**src/rtl/dialogue_link_pkg.sv**
```systemverilog
// Shared constants, state encodings and helpers for the inter-board dialogue link.
package dialogue_link_pkg;

    // Code meaning "no emoticon"; anything above it on the wire is folded onto it.
    localparam logic [3:0] DIALOGUE_NONE = 4'd8;

    // start + 4 data + parity + stop
    localparam int unsigned DLINK_FRAME_BITS = 7;

    // One encoding shared by TX and RX; RX never enters DlinkGap.
    typedef enum logic [2:0] {
        DlinkIdle,
        DlinkStart,
        DlinkData,
        DlinkPar,
        DlinkStop,
        DlinkGap
    } dlink_state_e;

    // Fold out-of-range codes (9-15) onto DIALOGUE_NONE.
    function automatic logic [3:0] dlink_clamp(input logic [3:0] code);
        return (code > DIALOGUE_NONE) ? DIALOGUE_NONE : code;
    endfunction

    // Even parity over the four data bits.
    function automatic logic dlink_parity(input logic [3:0] code);
        return ^code;
    endfunction

endpackage

```
**src/rtl/dialogue_link_rx.sv**
```systemverilog
// Receive half of the dialogue link: 2-flop synchronizer, mid-bit sampling RX FSM,
// frame validation and the held output code.
// Optional build macro: DIALOGUE_LINK_TIMEOUT_EN adds a no-frame timeout that
// reverts the received code to DIALOGUE_NONE.
module dialogue_link_rx
    import dialogue_link_pkg::*;
#(
    parameter int unsigned CLKS_PER_BIT   = 16,
    parameter int unsigned RESEND_GAP     = 64,
    parameter int unsigned TIMEOUT_FRAMES = 4
) (
    input  logic       clk,
    input  logic       rst_n,
    input  logic       link_rx,
    output logic [3:0] dialogue_rx,
    output logic       rx_strobe,
    output logic       rx_error
);

    localparam int unsigned CntW = $clog2(CLKS_PER_BIT);
    localparam logic [CntW-1:0] BitLast  = CntW'(CLKS_PER_BIT - 1);
    localparam logic [CntW-1:0] HalfLast = CntW'(CLKS_PER_BIT / 2 - 1);

    // Elaboration-time parameter sanity checks.
    if (CLKS_PER_BIT < 8 || (CLKS_PER_BIT % 2) != 0) begin : g_bad_clks_per_bit
        $error("dialogue_link_rx: CLKS_PER_BIT must be even and at least 8");
    end
    if (RESEND_GAP == 0) begin : g_bad_resend_gap
        $error("dialogue_link_rx: RESEND_GAP must be non-zero");
    end
    if (TIMEOUT_FRAMES == 0) begin : g_bad_timeout_frames
        $error("dialogue_link_rx: TIMEOUT_FRAMES must be non-zero");
    end

    logic [2:0]   sync_q;
    logic         rx_s;
    logic         rx_fall;

    dlink_state_e state_q, state_d;
    logic [CntW-1:0] cnt_q, cnt_d;
    logic [1:0]   idx_q, idx_d;
    logic [3:0]   data_q, data_d;
    logic         par_q, par_d;
    logic [1:0]   fin_q, fin_d;
    logic         ok_q, ok_d;
    logic         bit_end;

    logic [3:0]   dlg_q, dlg_d;
    logic         strobe_q, strobe_d;
    logic         err_q, err_d;
    logic         timeout_fire;

    // Bits [1:0] synchronize; bit 2 is the previous synchronized value for edge detection.
    always_ff @(posedge clk or negedge rst_n) begin
        if (!rst_n) begin
            sync_q <= 3'b111;
        end else begin
            sync_q <= {sync_q[1:0], link_rx};
        end
    end

    assign rx_s    = sync_q[1];
    // Edge-triggered start means a line stuck low after a bad stop bit cannot re-arm
    // until it has gone high again.
    assign rx_fall = sync_q[2] & ~rx_s;
    assign bit_end = (cnt_q == BitLast);

    // RX FSM next state: half-bit wait on start, then one mid-bit sample per bit.
    always_comb begin
        state_d = state_q;
        cnt_d   = cnt_q + 1'b1;
        idx_d   = idx_q;
        data_d  = data_q;
        par_d   = par_q;
        fin_d   = {fin_q[0], 1'b0};
        ok_d    = ok_q;
        unique case (state_q)
            DlinkIdle: begin
                cnt_d = '0;
                if (rx_fall) begin
                    state_d = DlinkStart;
                end
            end
            DlinkStart: begin
                if (cnt_q == HalfLast) begin
                    cnt_d = '0;
                    idx_d = '0;
                    // High at mid start bit is a glitch, not an error.
                    state_d = rx_s ? DlinkIdle : DlinkData;
                end
            end
            DlinkData: begin
                if (bit_end) begin
                    cnt_d         = '0;
                    data_d[idx_q] = rx_s;
                    if (idx_q == 2'd3) begin
                        state_d = DlinkPar;
                    end else begin
                        idx_d = idx_q + 2'd1;
                    end
                end
            end
            DlinkPar: begin
                if (bit_end) begin
                    cnt_d   = '0;
                    par_d   = rx_s;
                    state_d = DlinkStop;
                end
            end
            DlinkStop: begin
                if (bit_end) begin
                    cnt_d    = '0;
                    state_d  = DlinkIdle;
                    fin_d[0] = 1'b1;
                    ok_d     = rx_s && (par_q == dlink_parity(data_q));
                end
            end
            default: begin
                cnt_d   = '0;
                state_d = DlinkIdle;
            end
        endcase
    end

    // RX FSM and frame capture registers.
    always_ff @(posedge clk or negedge rst_n) begin
        if (!rst_n) begin
            state_q <= DlinkIdle;
            cnt_q   <= '0;
            idx_q   <= '0;
            data_q  <= '0;
            par_q   <= 1'b0;
            fin_q   <= '0;
            ok_q    <= 1'b0;
        end else begin
            state_q <= state_d;
            cnt_q   <= cnt_d;
            idx_q   <= idx_d;
            data_q  <= data_d;
            par_q   <= par_d;
            fin_q   <= fin_d;
            ok_q    <= ok_d;
        end
    end

`ifdef DIALOGUE_LINK_TIMEOUT_EN
    localparam int unsigned FrameCycles = (DLINK_FRAME_BITS + RESEND_GAP) * CLKS_PER_BIT;
    localparam int unsigned FcW = $clog2(FrameCycles);
    localparam int unsigned TfW = $clog2(TIMEOUT_FRAMES + 1);

    logic [FcW-1:0] tcyc_q, tcyc_d;
    logic [TfW-1:0] tfrm_q, tfrm_d;
    logic           armed_q, armed_d;

    // Frame-time counter since the last valid frame; disarms (saturates) after firing.
    always_comb begin
        tcyc_d       = tcyc_q;
        tfrm_d       = tfrm_q;
        armed_d      = armed_q;
        timeout_fire = 1'b0;
        if (fin_q[1] && ok_q) begin
            tcyc_d  = '0;
            tfrm_d  = '0;
            armed_d = 1'b1;
        end else if (armed_q) begin
            if (tcyc_q == FcW'(FrameCycles - 1)) begin
                tcyc_d = '0;
                if (tfrm_q == TfW'(TIMEOUT_FRAMES - 1)) begin
                    timeout_fire = 1'b1;
                    armed_d      = 1'b0;
                end else begin
                    tfrm_d = tfrm_q + 1'b1;
                end
            end else begin
                tcyc_d = tcyc_q + 1'b1;
            end
        end
    end

    // Timeout counter registers.
    always_ff @(posedge clk or negedge rst_n) begin
        if (!rst_n) begin
            tcyc_q  <= '0;
            tfrm_q  <= '0;
            armed_q <= 1'b0;
        end else begin
            tcyc_q  <= tcyc_d;
            tfrm_q  <= tfrm_d;
            armed_q <= armed_d;
        end
    end
`else
    assign timeout_fire = 1'b0;
`endif

    // Commit a finished frame two cycles after the stop sample, or apply a timeout.
    always_comb begin
        dlg_d    = dlg_q;
        strobe_d = 1'b0;
        err_d    = err_q;
        if (fin_q[1] && !ok_q) begin
            err_d = 1'b1;
        end
        if (fin_q[1] && ok_q) begin
            dlg_d    = dlink_clamp(data_q);
            strobe_d = 1'b1;
            err_d    = 1'b0;
        end else if (timeout_fire) begin
            dlg_d    = DIALOGUE_NONE;
            strobe_d = 1'b1;
        end
    end

    // Output registers.
    always_ff @(posedge clk or negedge rst_n) begin
        if (!rst_n) begin
            dlg_q    <= DIALOGUE_NONE;
            strobe_q <= 1'b0;
            err_q    <= 1'b0;
        end else begin
            dlg_q    <= dlg_d;
            strobe_q <= strobe_d;
            err_q    <= err_d;
        end
    end

    assign dialogue_rx = dlg_q;
    assign rx_strobe   = strobe_q;
    assign rx_error    = err_q;

endmodule

```
**src/rtl/dialogue_link.sv**
```systemverilog
// Inter-board dialogue-code transceiver: TX serializer FSM here, RX in dialogue_link_rx.
// Optional build macro: DIALOGUE_LINK_TIMEOUT_EN (RX no-frame timeout).
module dialogue_link
    import dialogue_link_pkg::*;
#(
    parameter int unsigned CLKS_PER_BIT   = 16,
    parameter int unsigned RESEND_GAP     = 64,
    parameter int unsigned TIMEOUT_FRAMES = 4
) (
    input  logic       clk,
    input  logic       rst_n,
    input  logic [3:0] dialogue_tx,
    input  logic       link_rx,
    output logic       link_tx,
    output logic [3:0] dialogue_rx,
    output logic       rx_strobe,
    output logic       rx_error
);

    localparam int unsigned CntW = $clog2(CLKS_PER_BIT);
    localparam int unsigned GapW = (RESEND_GAP > 1) ? $clog2(RESEND_GAP) : 1;
    localparam logic [CntW-1:0] BitLast = CntW'(CLKS_PER_BIT - 1);
    localparam logic [GapW-1:0] GapLast = GapW'(RESEND_GAP - 1);

    dlink_state_e    tx_state_q, tx_state_d;
    logic [CntW-1:0] bit_cnt_q, bit_cnt_d;
    logic [1:0]      idx_q, idx_d;
    logic [GapW-1:0] gap_cnt_q, gap_cnt_d;
    logic [3:0]      code_q, code_d;
    logic [3:0]      last_q, last_d;
    logic            sent_q, sent_d;
    logic            link_tx_q, link_tx_d;

    logic [3:0]      code_in;
    logic            changed;
    logic            bit_end;
    logic            start_frame;

    assign code_in = dlink_clamp(dialogue_tx);
    // Nothing has been sent since reset, so the first frame always goes out.
    assign changed = !sent_q || (code_in != last_q);
    assign bit_end = (bit_cnt_q == BitLast);

    // TX FSM next state: frame sequencing, gap timing and resend.
    always_comb begin
        tx_state_d  = tx_state_q;
        bit_cnt_d   = bit_end ? '0 : bit_cnt_q + 1'b1;
        idx_d       = idx_q;
        gap_cnt_d   = gap_cnt_q;
        code_d      = code_q;
        last_d      = last_q;
        sent_d      = sent_q;
        start_frame = 1'b0;
        unique case (tx_state_q)
            DlinkIdle: begin
                bit_cnt_d = '0;
                if (changed) begin
                    start_frame = 1'b1;
                end
            end
            DlinkStart: begin
                if (bit_end) begin
                    tx_state_d = DlinkData;
                    idx_d      = '0;
                end
            end
            DlinkData: begin
                if (bit_end) begin
                    if (idx_q == 2'd3) begin
                        tx_state_d = DlinkPar;
                    end else begin
                        idx_d = idx_q + 2'd1;
                    end
                end
            end
            DlinkPar: begin
                if (bit_end) begin
                    tx_state_d = DlinkStop;
                end
            end
            DlinkStop: begin
                if (bit_end) begin
                    tx_state_d = DlinkGap;
                    gap_cnt_d  = '0;
                end
            end
            DlinkGap: begin
                // A pending change (including one that arrived mid-frame) wins over the gap.
                if (changed) begin
                    start_frame = 1'b1;
                end else if (bit_end) begin
                    if (gap_cnt_q == GapLast) begin
                        start_frame = 1'b1;
                    end else begin
                        gap_cnt_d = gap_cnt_q + 1'b1;
                    end
                end
            end
            default: begin
                tx_state_d = DlinkIdle;
            end
        endcase
        if (start_frame) begin
            tx_state_d = DlinkStart;
            bit_cnt_d  = '0;
            code_d     = code_in;
            last_d     = code_in;
            sent_d     = 1'b1;
        end
    end

    // Line level for the upcoming cycle, registered so link_tx is glitch-free.
    always_comb begin
        link_tx_d = 1'b1;
        unique case (tx_state_d)
            DlinkStart: link_tx_d = 1'b0;
            DlinkData:  link_tx_d = code_d[idx_d];
            DlinkPar:   link_tx_d = dlink_parity(code_d);
            default:    link_tx_d = 1'b1;
        endcase
    end

    // TX FSM registers.
    always_ff @(posedge clk or negedge rst_n) begin
        if (!rst_n) begin
            tx_state_q <= DlinkIdle;
            bit_cnt_q  <= '0;
            idx_q      <= '0;
            gap_cnt_q  <= '0;
            code_q     <= DIALOGUE_NONE;
            last_q     <= DIALOGUE_NONE;
            sent_q     <= 1'b0;
            link_tx_q  <= 1'b1;
        end else begin
            tx_state_q <= tx_state_d;
            bit_cnt_q  <= bit_cnt_d;
            idx_q      <= idx_d;
            gap_cnt_q  <= gap_cnt_d;
            code_q     <= code_d;
            last_q     <= last_d;
            sent_q     <= sent_d;
            link_tx_q  <= link_tx_d;
        end
    end

    assign link_tx = link_tx_q;

    dialogue_link_rx #(
        .CLKS_PER_BIT   (CLKS_PER_BIT),
        .RESEND_GAP     (RESEND_GAP),
        .TIMEOUT_FRAMES (TIMEOUT_FRAMES)
    ) u_rx (
        .clk         (clk),
        .rst_n       (rst_n),
        .link_rx     (link_rx),
        .dialogue_rx (dialogue_rx),
        .rx_strobe   (rx_strobe),
        .rx_error    (rx_error)
    );

endmodule

```
**config.mk**
```make
export PLATFORM = ihp-sg13g2
export DESIGN_NAME = dialogue_link
export DESIGN_NICKNAME = d
export VERILOG_FILES = /design/src/rtl/dialogue_link_pkg.sv /design/src/rtl/dialogue_link_rx.sv /design/src/rtl/dialogue_link.sv
export SDC_FILE = /design/constraint.sdc
export NUM_CORES = 1
export LEC_CHECK = 0
export ABC_AREA = 1
export BUFFER_PORTS_ARGS = -buffer_cell sg13g2_buf_2
export CAP_MARGIN = 30
export CORE_MARGIN = 18
export CORE_UTILIZATION = 48
export CTS_CLUSTER_DIAMETER = 60
export DETAILED_ROUTE_END_ITERATION = 10
export GPL_TIMING_DRIVEN = 0
export PLACE_DENSITY = 0.67
export RECOVER_POWER = 50
export SLEW_MARGIN = 25
export SYNTH_ARGS = -nofsm -noshare
export SYNTH_HDL_FRONTEND = slang
export SYNTH_SLANG_ARGS = --single-unit
```
**constraint.sdc**
```tcl
create_clock -name clk -period 1.7 [get_ports clk]
set_input_delay 0.34 -clock clk [delete_from_list [all_inputs] [get_ports clk]]
set_output_delay 0.34 -clock clk [all_outputs]
set_load 0.05 [all_outputs]
```
==> metrics.txt, run 1 <==
maxcap violations 0; Critical Path Sink Type register; mean post-synth cell area 15.0 µm²; Ports 14; Pleak 0.306 µW; die height between 100 and 150 µm; Tap Count 0; Design Area, Final 5170 µm²; worst-path fanout max 8; synth cell count leaders dfrbpq_1 (51), inv_1 (46), nand2_1 (45); total track usage under 10%; Final Hold Viols 0; initial antenna violation count 0; Clk pin slew, worst setup/hold paths about 0.05 ns; Synth warnings 1; Max Fclk 641 MHz; Yosys top cell area share a little over half; power density cells between 400 and 500 nW/µm²; CTS tree done; #FFs+latches synth 51; Total Wirelength between 6000 and 7000 µm; DRC 0; CTS H-tree depth 3; Slew @ Worst Pin approximately 0.25 ns; full die area 18300 µm²; Final setup viols 0; Final nets about 370; register area share after synthesis between 50% and 60%; routed length per placed instance between 15 and 20 µm; Sw Ratio approximately a fifth; Worst Path Required between 1.5 and 2 ns; initial core utilization ~49%; status finished, final reports clean; Synth area leader dfrbpq_1; nature of the critical path startpoint register; Tmin final ~1.6 ns; worst path cell trace inv_4 > nand3_1 > nor2_1 > nand3_1 > nor2b_2 > nand2_2 > buf_4 > nand2_2 > nand2_2 > xnor2_1 > nand2_1 > nand3_1 > a21oi_2; clk buf depth 2; kind of critical path reg -> reg; port bufs 13; Vias/cell roughly 5.7; vias in the first global route about 2200; crit share post-route between 90 and 100%; global route total overflow 0; Final Util between 50% and 60%; DR iter-0 viols 65; largest net degree at the start of global routing 9; Rel. slew slack between 90% and 100%; GPL Wtd Cong 0.454; Yosys cell types 26; Rows 26; P&R area growth vs syn 8.91%; internal power 2020 µW; Fillers between 500 and 600; drt pass-1 iters 4; slowest cell on the critical path dfrbpq_1; Clk Latency, worst-skew pair approximately 0.24 ns; Synth area leaders dfrbpq_1 (53%), nand2_1 (6.9%), inv_1 (5.3%); Core Footprint slightly below 10000 µm²; post-synth net total around 320; Fin Clk Skew ~0.009 ns; Critical path buffers and inverters 2; Clock power frac 18.5%; global-route wire length before repair around 11000 µm; # clock sinks 51; top-count cell post-synth dfrbpq_1; ANT cells 0; cts bufs inserted 9; Cells after Synth 316; CTS Root Buffer Type buf_4; CP delay by family, top simple AND/OR/NAND/NOR gates; Antenna Nets Post-Route 0; hpwl dp 5090 µm; Mapped Area about 4700 µm²; sequential power share between 60% and 70%; vias slightly above 2000; Logic pwr share 11.6%; area post-placement around 5000 µm²; max-fanout violation count 0; main flop type after synthesis dfrbpq_1; chip width between 100 and 150 µm; CP arrival ~1.7 ns; worst setup margin between 0.1 and 0.15 ns; layout cell share with drive strength beyond 1 15.8%; RSZ-0062 raised after global routing no; pre-CTS setup slack -0.377 ns; Slew Viols, Final 0; Max rail drop VDD between 8 and 9 mV; Net Sw Power 496 µW; CP max stage delay ~0.23 ns; Hold Path Class reg -> reg
==> registers in the layout, summed over array words and instances (netlist names) <==
name	cells
u_rx.rx_strobe	1
bit_cnt_q	4
idx_q	2
tx_state_q	3
u_rx.par_q	1
gap_cnt_q	6
u_rx.data_q	4
u_rx.sync_q	3
sent_q	1
u_rx.fin_q	2
u_rx.cnt_q	4
u_rx.dialogue_rx	4
u_rx.rx_error	1
u_rx.ok_q	1
u_rx.state_q	3
link_tx	1
u_rx.idx_q	2
last_q	4
code_q	4
==> kinds of logic after synthesis <==
kind of cell	share of synthesized area (%)
buffers and inverters	6.35
AND/OR/NAND/NOR	29.4
AO/OA/AOI/OAI	9.10
flip-flops	52.7
XOR/XNOR	2.45
==> path summary, 6_finish.rpt <==
path                                start  slack, ns              end  cells past startpoint
setup / recovery            tx_state_q[1]       0.14          link_tx                     13
hold / removal             u_rx.sync_q[0]       0.20   u_rx.sync_q[1]                      0
setup reg to reg            tx_state_q[1]       0.14          link_tx                     13
hold reg to reg            u_rx.sync_q[0]       0.20   u_rx.sync_q[1]                      0
max in group asynchronous           rst_n       0.76   u_rx.data_q[0]                      4
min in group asynchronous           rst_n       0.47  u_rx.state_q[2]                      2
==> worst register-to-register path, stage by stage (launching register included) <==
cell and delay, ns:
dfrbpq_1 0.23, inv_4 0.04, nand3_1 0.16, nor2_1 0.12, nand3_1 0.13, nor2b_2 0.14, nand2_2 0.06, buf_4 0.13
nand2_2 0.09, nand2_2 0.06, xnor2_1 0.08, nand2_1 0.04, nand3_1 0.09, a21oi_2 0.07
==> layer usage <==
metal / up-vias / global-route usage, % / routed length [µm]
Metal3: 11 / 9.07 / 3090
Metal4: 0 / 0 / 76
Metal5: - / 0 / 0
Metal1: 1141 / - / -
Metal2: 894 / 13.6 / 3590
==> layout by cell type (no fill, tap or decap), types with 3 or more instances in the layout <==
master and count:
inv_1 51, dfrbpq_1 50, nand2_1 45, nor2_1 28, o21ai_1 25, nand3_1 22, nand2_2 21, a21oi_1 21
buf_1 20, nor3_1 15, buf_4 11, buf_2 9, xnor2_1 8, nor2b_1 5, nor2_2 4, inv_2 3
nand4_1 3, and2_1 3
==> cell type report <==
type,count,area [µm²],area share (%)
Sequential cell,51,2500,48.4
Multi-Input combinational cell,214,1950,37.8
Inverter,51,301,5.83
Timing Repair Buffer,31,256,4.95
Clock buffer,9,131,2.53
Clock inverter,5,27.2,0.527
==> repair_timing <==
action | 4_1_cts | 5_1_grt
setup endpoints to repair | 1 | 1
gates resized for setup | 3 | 4
pin swaps | 0 | 3
hold buffers | 0 | 0
setup buffers | 0 | 8
==> power by group through the flow <==
stage / registers, µW / clock network (µW) / logic [µW]
2_1_floorplan: 1770 / 0 / 217
3_3_place_gp: 1780 / 0 / 278
3_5_place_dp: 1780 / 0 / 286
4_1_cts: 1760 / 486 / 292
5_1_grt: 1760 / 532 / 338
6_report: 1760 / 468 / 292
==> per-stage QoR <==
step	TNS (ns)	std cells	total power, µW	hold WS [ns]
floorplan	0	316	1990	0.184
global placement	-0.0738	329	2060	0.184
detailed placement	-1.12	339	2070	0.184
CTS	0	353	2540	0.197
global route	0	361	2630	0.195
finish	0	361	2520	0.197
Note: power is estimated with default switching activity, not from simulation.
==> run 2, diff against run 1 <==
--- a/config.mk
+++ b/config.mk
@@ -14,7 +14,7 @@
 export DETAILED_ROUTE_END_ITERATION = 10
 export GPL_TIMING_DRIVEN = 0
 export PLACE_DENSITY = 0.67
-export RECOVER_POWER = 50
+export RECOVER_POWER = 25
 export SLEW_MARGIN = 25
 export SYNTH_ARGS = -nofsm -noshare
 export SYNTH_HDL_FRONTEND = slang
==> metrics.txt, run 2 (synthesis gave the netlist of run 1 again) <==
Reg with most FFs gap_cnt_q; initial antenna violation count 0; Fin Clk Skew 0.00814 ns; RR Startpoint tx_state_q[1]; non-filler cells, final 361; Rel. slew slack between 90% and 100%; Core Footprint 9720 µm²; # clock sinks slightly above 50; max reg flops 6; ANT cells 0; Hold Path Class reg -> reg; Worst Path Required 1.82 ns; R2R setup slack roughly 0.15 ns; largest net degree at the start of global routing 9; Critical Path Sink Type register; power density cells between 400 and 500 nW/µm²; Ports 14; die height 135 µm; Antenna Nets Post-Route 0; Fillers 562; DRC 0; port bufs 13; worst-path fanout max 8; nature of the critical path startpoint input port; Reg area roughly 2500 µm²; hpwl dp ~5100 µm; max-fanout violation count 0; Worst R2R End link_tx; area post-placement between 4000 and 5000 µm²; vias between 2000 and 2500; routed length per placed instance about 19 µm; initial core utilization 48.8%; CP arrival ~1.7 ns; Final Hold Viols 0; layout cell share with drive strength beyond 1 16.6%; CTS Root Buffer Type buf_4; cells on worst reg2reg path 13; Final nets roughly 370; kind of critical path in -> reg; Clk pin slew, worst setup/hold paths ~0.050 ns; Slew @ Worst Pin roughly 0.25 ns; cts bufs inserted 9; crit share post-route 91.5%; Total Wirelength slightly below 7000 µm; Max rail drop VDD about 8.5 mV; Tap Count 0; full die area ~18000 µm²; DR iter-0 viols 70; total track usage between 5 and 6%; Rows 26; P&R area growth vs syn 9.02%; Max Fclk about 640 MHz; chip width approximately 140 µm; Setup crit start dialogue_tx[3]; Slew Viols, Final 0; drt pass-1 iters 4; global-route wire length before repair approximately 11000 µm; crit path to link_tx; status finished, final reports clean; clk buf depth 2; Clk Latency, worst-skew pair between 0.2 and 0.25 ns; Pleak 0.306 µW; Design Area, Final a little over 5000 µm²; commonest non-fill, non-tap cell in the layout inv_1; vias in the first global route between 2000 and 2500; Final setup viols 0; maxcap violations 0; area of the multi-input gates just under 2000 µm²; global route total overflow 0; CTS tree done; CTS H-tree depth 3; RSZ-0062 raised after global routing no; most frequent cells in the layout inv_1 (51), dfrbpq_1 (50), nand2_1 (45); GPL Wtd Cong roughly 0.45; # placed instances approximately 340; Vias/cell around 5.7; pre-CTS setup slack -0.377 ns; Tmin final ~1.6 ns; worst setup margin 0.145 ns
[run 2: changes by cell type in the layout (fill, tap and decap cells not counted)]
cell	before	now
buf_1	20	17
buf_2	9	12
[run 2: stage by stage]
stage          util, %  TNS (ns)  hold slack [ns]  power, µW
4_1_cts           52.5         0            0.197       2540
3_5_place_dp      50.8     -1.12            0.184       2070
5_1_grt           53.2         0            0.195       2630
3_3_place_gp      50.0   -0.0738            0.184       2060
6_report          53.2         0            0.197       2520
2_1_floorplan        -         0            0.184       1990
[run 2: metal layers]
metal   global-route usage [%]  wire [µm]  up-vias
Metal5                       0          0        -
Metal4                       0         85        0
Metal3                    9.07       3080       15
Metal2                    13.6       3600      892
Metal1                       -          -     1141
[run 2: final cells by class]
type,count,area share [%]
clock buffers,9,2.53
clock inverters,5,0.526
inverters,51,5.82
multi-input cells,214,37.7
flip-flops and latches,51,48.3
repair buffers,31,5.05
[run 2: repair_timing]
action / CTS / global route
gates resized for setup: 3 / 4
pin swaps: 0 / 3
endpoints found under the setup margin: 1 / 1
hold buffers: 0 / 0
setup buffers: 0 / 8
hold endpoints to repair: 0 / 0
[run 2: worst max-delay path: stages]
cell and delay, ns:
buf_2 0.09, inv_8 0.03, buf_4 0.11, nand3_1 0.09, nand2_2 0.06, nand2_2 0.06, nor2_2 0.07, nor2_1 0.05
nor2b_2 0.11, nand2_2 0.10, buf_4 0.12, nand2b_2 0.05, nand2_2 0.08, xnor2_1 0.11, nand2_1 0.05, nand3_1 0.09
a21oi_2 0.07
[run 2: how the worst min path moves through the flow]
stage / startpoint / end / cells past startpoint
CTS: u_rx.sync_q[0] / u_rx.sync_q[1] / 0
finish: u_rx.sync_q[0] / u_rx.sync_q[1] / 0
floorplan: u_rx.fin_q[0] / u_rx.fin_q[1] / 0
global placement: u_rx.sync_q[0] / u_rx.sync_q[1] / 0
detailed placement: u_rx.fin_q[0] / u_rx.fin_q[1] / 0
global route: link_rx / u_rx.sync_q[0] / 2
[run 2: power breakdown]
group	switching (µW)	internal [µW]
logic	184	109
clock network	263	204
registers	48.9	1710
==> run 3, diff against run 2 <==
--- a/config.mk
+++ b/config.mk
@@ -9,11 +9,11 @@
 export BUFFER_PORTS_ARGS = -buffer_cell sg13g2_buf_2
 export CAP_MARGIN = 30
 export CORE_MARGIN = 18
-export CORE_UTILIZATION = 48
+export CORE_UTILIZATION = 49
 export CTS_CLUSTER_DIAMETER = 60
 export DETAILED_ROUTE_END_ITERATION = 10
 export GPL_TIMING_DRIVEN = 0
-export PLACE_DENSITY = 0.67
+export PLACE_DENSITY = 0.68
 export RECOVER_POWER = 25
 export SLEW_MARGIN = 25
 export SYNTH_ARGS = -nofsm -noshare
==> metrics.txt, run 3 (synthesis gave the netlist of run 1 again) <==
max-fanout violation count 0; largest net degree at the start of global routing 9; Critical path buffers and inverters 4; Critical Path Sink Type register; Clk Latency, worst-skew pair 0.23 ns; Ports 14; R2R setup slack about 0.18 ns; Pleak around 0.28 µW; RSZ-0062 raised after global routing no; CTS H-tree depth 3; critical path depth 18; Max Fclk around 640 MHz; initial core utilization 51.3%; Design Power between 2000 and 3000 µW; CP max stage delay around 0.13 ns; port bufs 13; Vias/cell slightly below 6; Tmin final around 1.6 ns; CP delay by family, top simple AND/OR/NAND/NOR gates; layout cell share with drive strength beyond 1 16.7%; Final Util between 50% and 60%; crit path to link_tx; vias in the first global route just over 2000; ANT cells 0; RR Startpoint gap_cnt_q[0]; Reg with most FFs gap_cnt_q; worst path cell trace buf_2 > inv_8 > buf_4 > nand3_1 > nand2_1 > nand2_2 > nor2_2 > nor2_1 > nor2b_2 > nand2_2 > buf_4 > nand2_2 > nand2_2 > nand2_1 > nand2_2 > nand2_1 > nand3_1 > a21oi_2; Final nets around 360; cts bufs inserted 9; kind of critical path in -> reg; power density cells between 400 and 500 nW/µm²; die height about 130 µm; Setup crit start dialogue_tx[3]; drt pass-1 iters 4; vias approximately 2100; full die area 18100 µm²; Fin Clk Skew ~0.0076 ns; Final Hold Viols 0; Worst Path Required between 1.5 and 2 ns; Slew @ Worst Pin ~0.25 ns; slowest cell on the critical path buf_4; hpwl dp just over 5000 µm; pre-CTS setup slack -0.360 ns; CTS tree done; cells on worst reg2reg path 12; uppermost routed layer Metal4; clk buf depth 2; DR iter-0 viols roughly 120; Total Wirelength a little under 7000 µm; Rel. slew slack 90.1%; GPL Wtd Cong around 0.45; nature of the critical path startpoint input port; Fillers 530; initial antenna violation count 0; Slew Viols, Final 0; # clock sinks approximately 50; Final setup viols 0; CTS Root Buffer Type buf_4; DRC 0; status finished, final reports clean; global route total overflow 0; Core Footprint roughly 9300 µm²; worst setup margin ~0.14 ns; most used cell, CP nand2_2; Antenna Nets Post-Route 0; chip width 134 µm; Max rail drop VDD roughly 5.4 mV; global-route wire length before repair 11400 µm; Hold Path Class reg -> reg; worst-path fanout max 8; wire length on Metal3 roughly 3200 µm; maxcap violations 0; P&R area growth vs syn 8.72%; total track usage around 5.6%; Tap Count 0; Rows 25; Metal2 Wirelength approximately 3500 µm; Clk pin slew, worst setup/hold paths 0.05 ns; Worst R2R End link_tx; routed length per placed instance 19.0 µm; CP arrival around 1.7 ns; max reg flops 6; most frequent cells in the layout inv_1 (51), dfrbpq_1 (51), nand2_1 (45); hold buffers post-CTS 0; routed wl Metal4 between 150 and 200 µm; crit share post-route between 90% and 100%
run 3: where the power goes:
group          internal [µW]  switching [µW]
combinational            109             184
sequential              1710            46.6
clock                    204             264
run 3: worst reg2reg max path, delay by kind of cell, from the launching register on:
kind,cells,stage delay [ns]
AND/OR/NAND/NOR,9,0.92
flip-flops,1,0.21
buffers and inverters,1,0.13
XOR/XNOR,1,0.07
AO/OA/AOI/OAI,1,0.07
run 3: layout make-up:
cell class	count	area [µm²]	share of cell area (%)
clock inverter	5	27.2	0.528
inverter	51	301	5.84
timing repair buffer	29	249	4.82
multi-input combinational	214	1950	37.8
sequential	51	2500	48.4
clock buffer	9	131	2.53
run 3: per-stage QoR:
stage	std cells	hold WS, ns	cell area [µm²]	setup TNS [ns]
final	359	0.197	5160	0
after floorplan	316	0.184	4740	0
after CTS	354	0.197	5100	0
after global placement	329	0.184	4860	-0.0487
after detailed placement	340	0.184	4940	-1.07
after global routing	359	0.185	5160	0
run 3: per-layer routing:
layer   vias up  GRT usage, %
Metal3       30          9.58
Metal2      915          13.3
Metal5        -             0
Metal1     1141             -
Metal4        0             0
run 3: worst min path at each step:
stage | end | start | cells after the start
4_1_cts | u_rx.sync_q[0] | link_rx | 2
2_1_floorplan | u_rx.fin_q[1] | u_rx.fin_q[0] | 0
3_5_place_dp | u_rx.fin_q[1] | u_rx.fin_q[0] | 0
6_report | u_rx.fin_q[1] | u_rx.fin_q[0] | 0
5_1_grt | u_rx.sync_q[0] | link_rx | 2
3_3_place_gp | u_rx.fin_q[1] | u_rx.fin_q[0] | 0
run 3: timing repair:
item,4_1_cts,5_1_grt
setup endpoints to repair,1,1
gates cloned,0,0
setup buffers,0,5
pin swaps,0,1
gates resized for setup,2,4
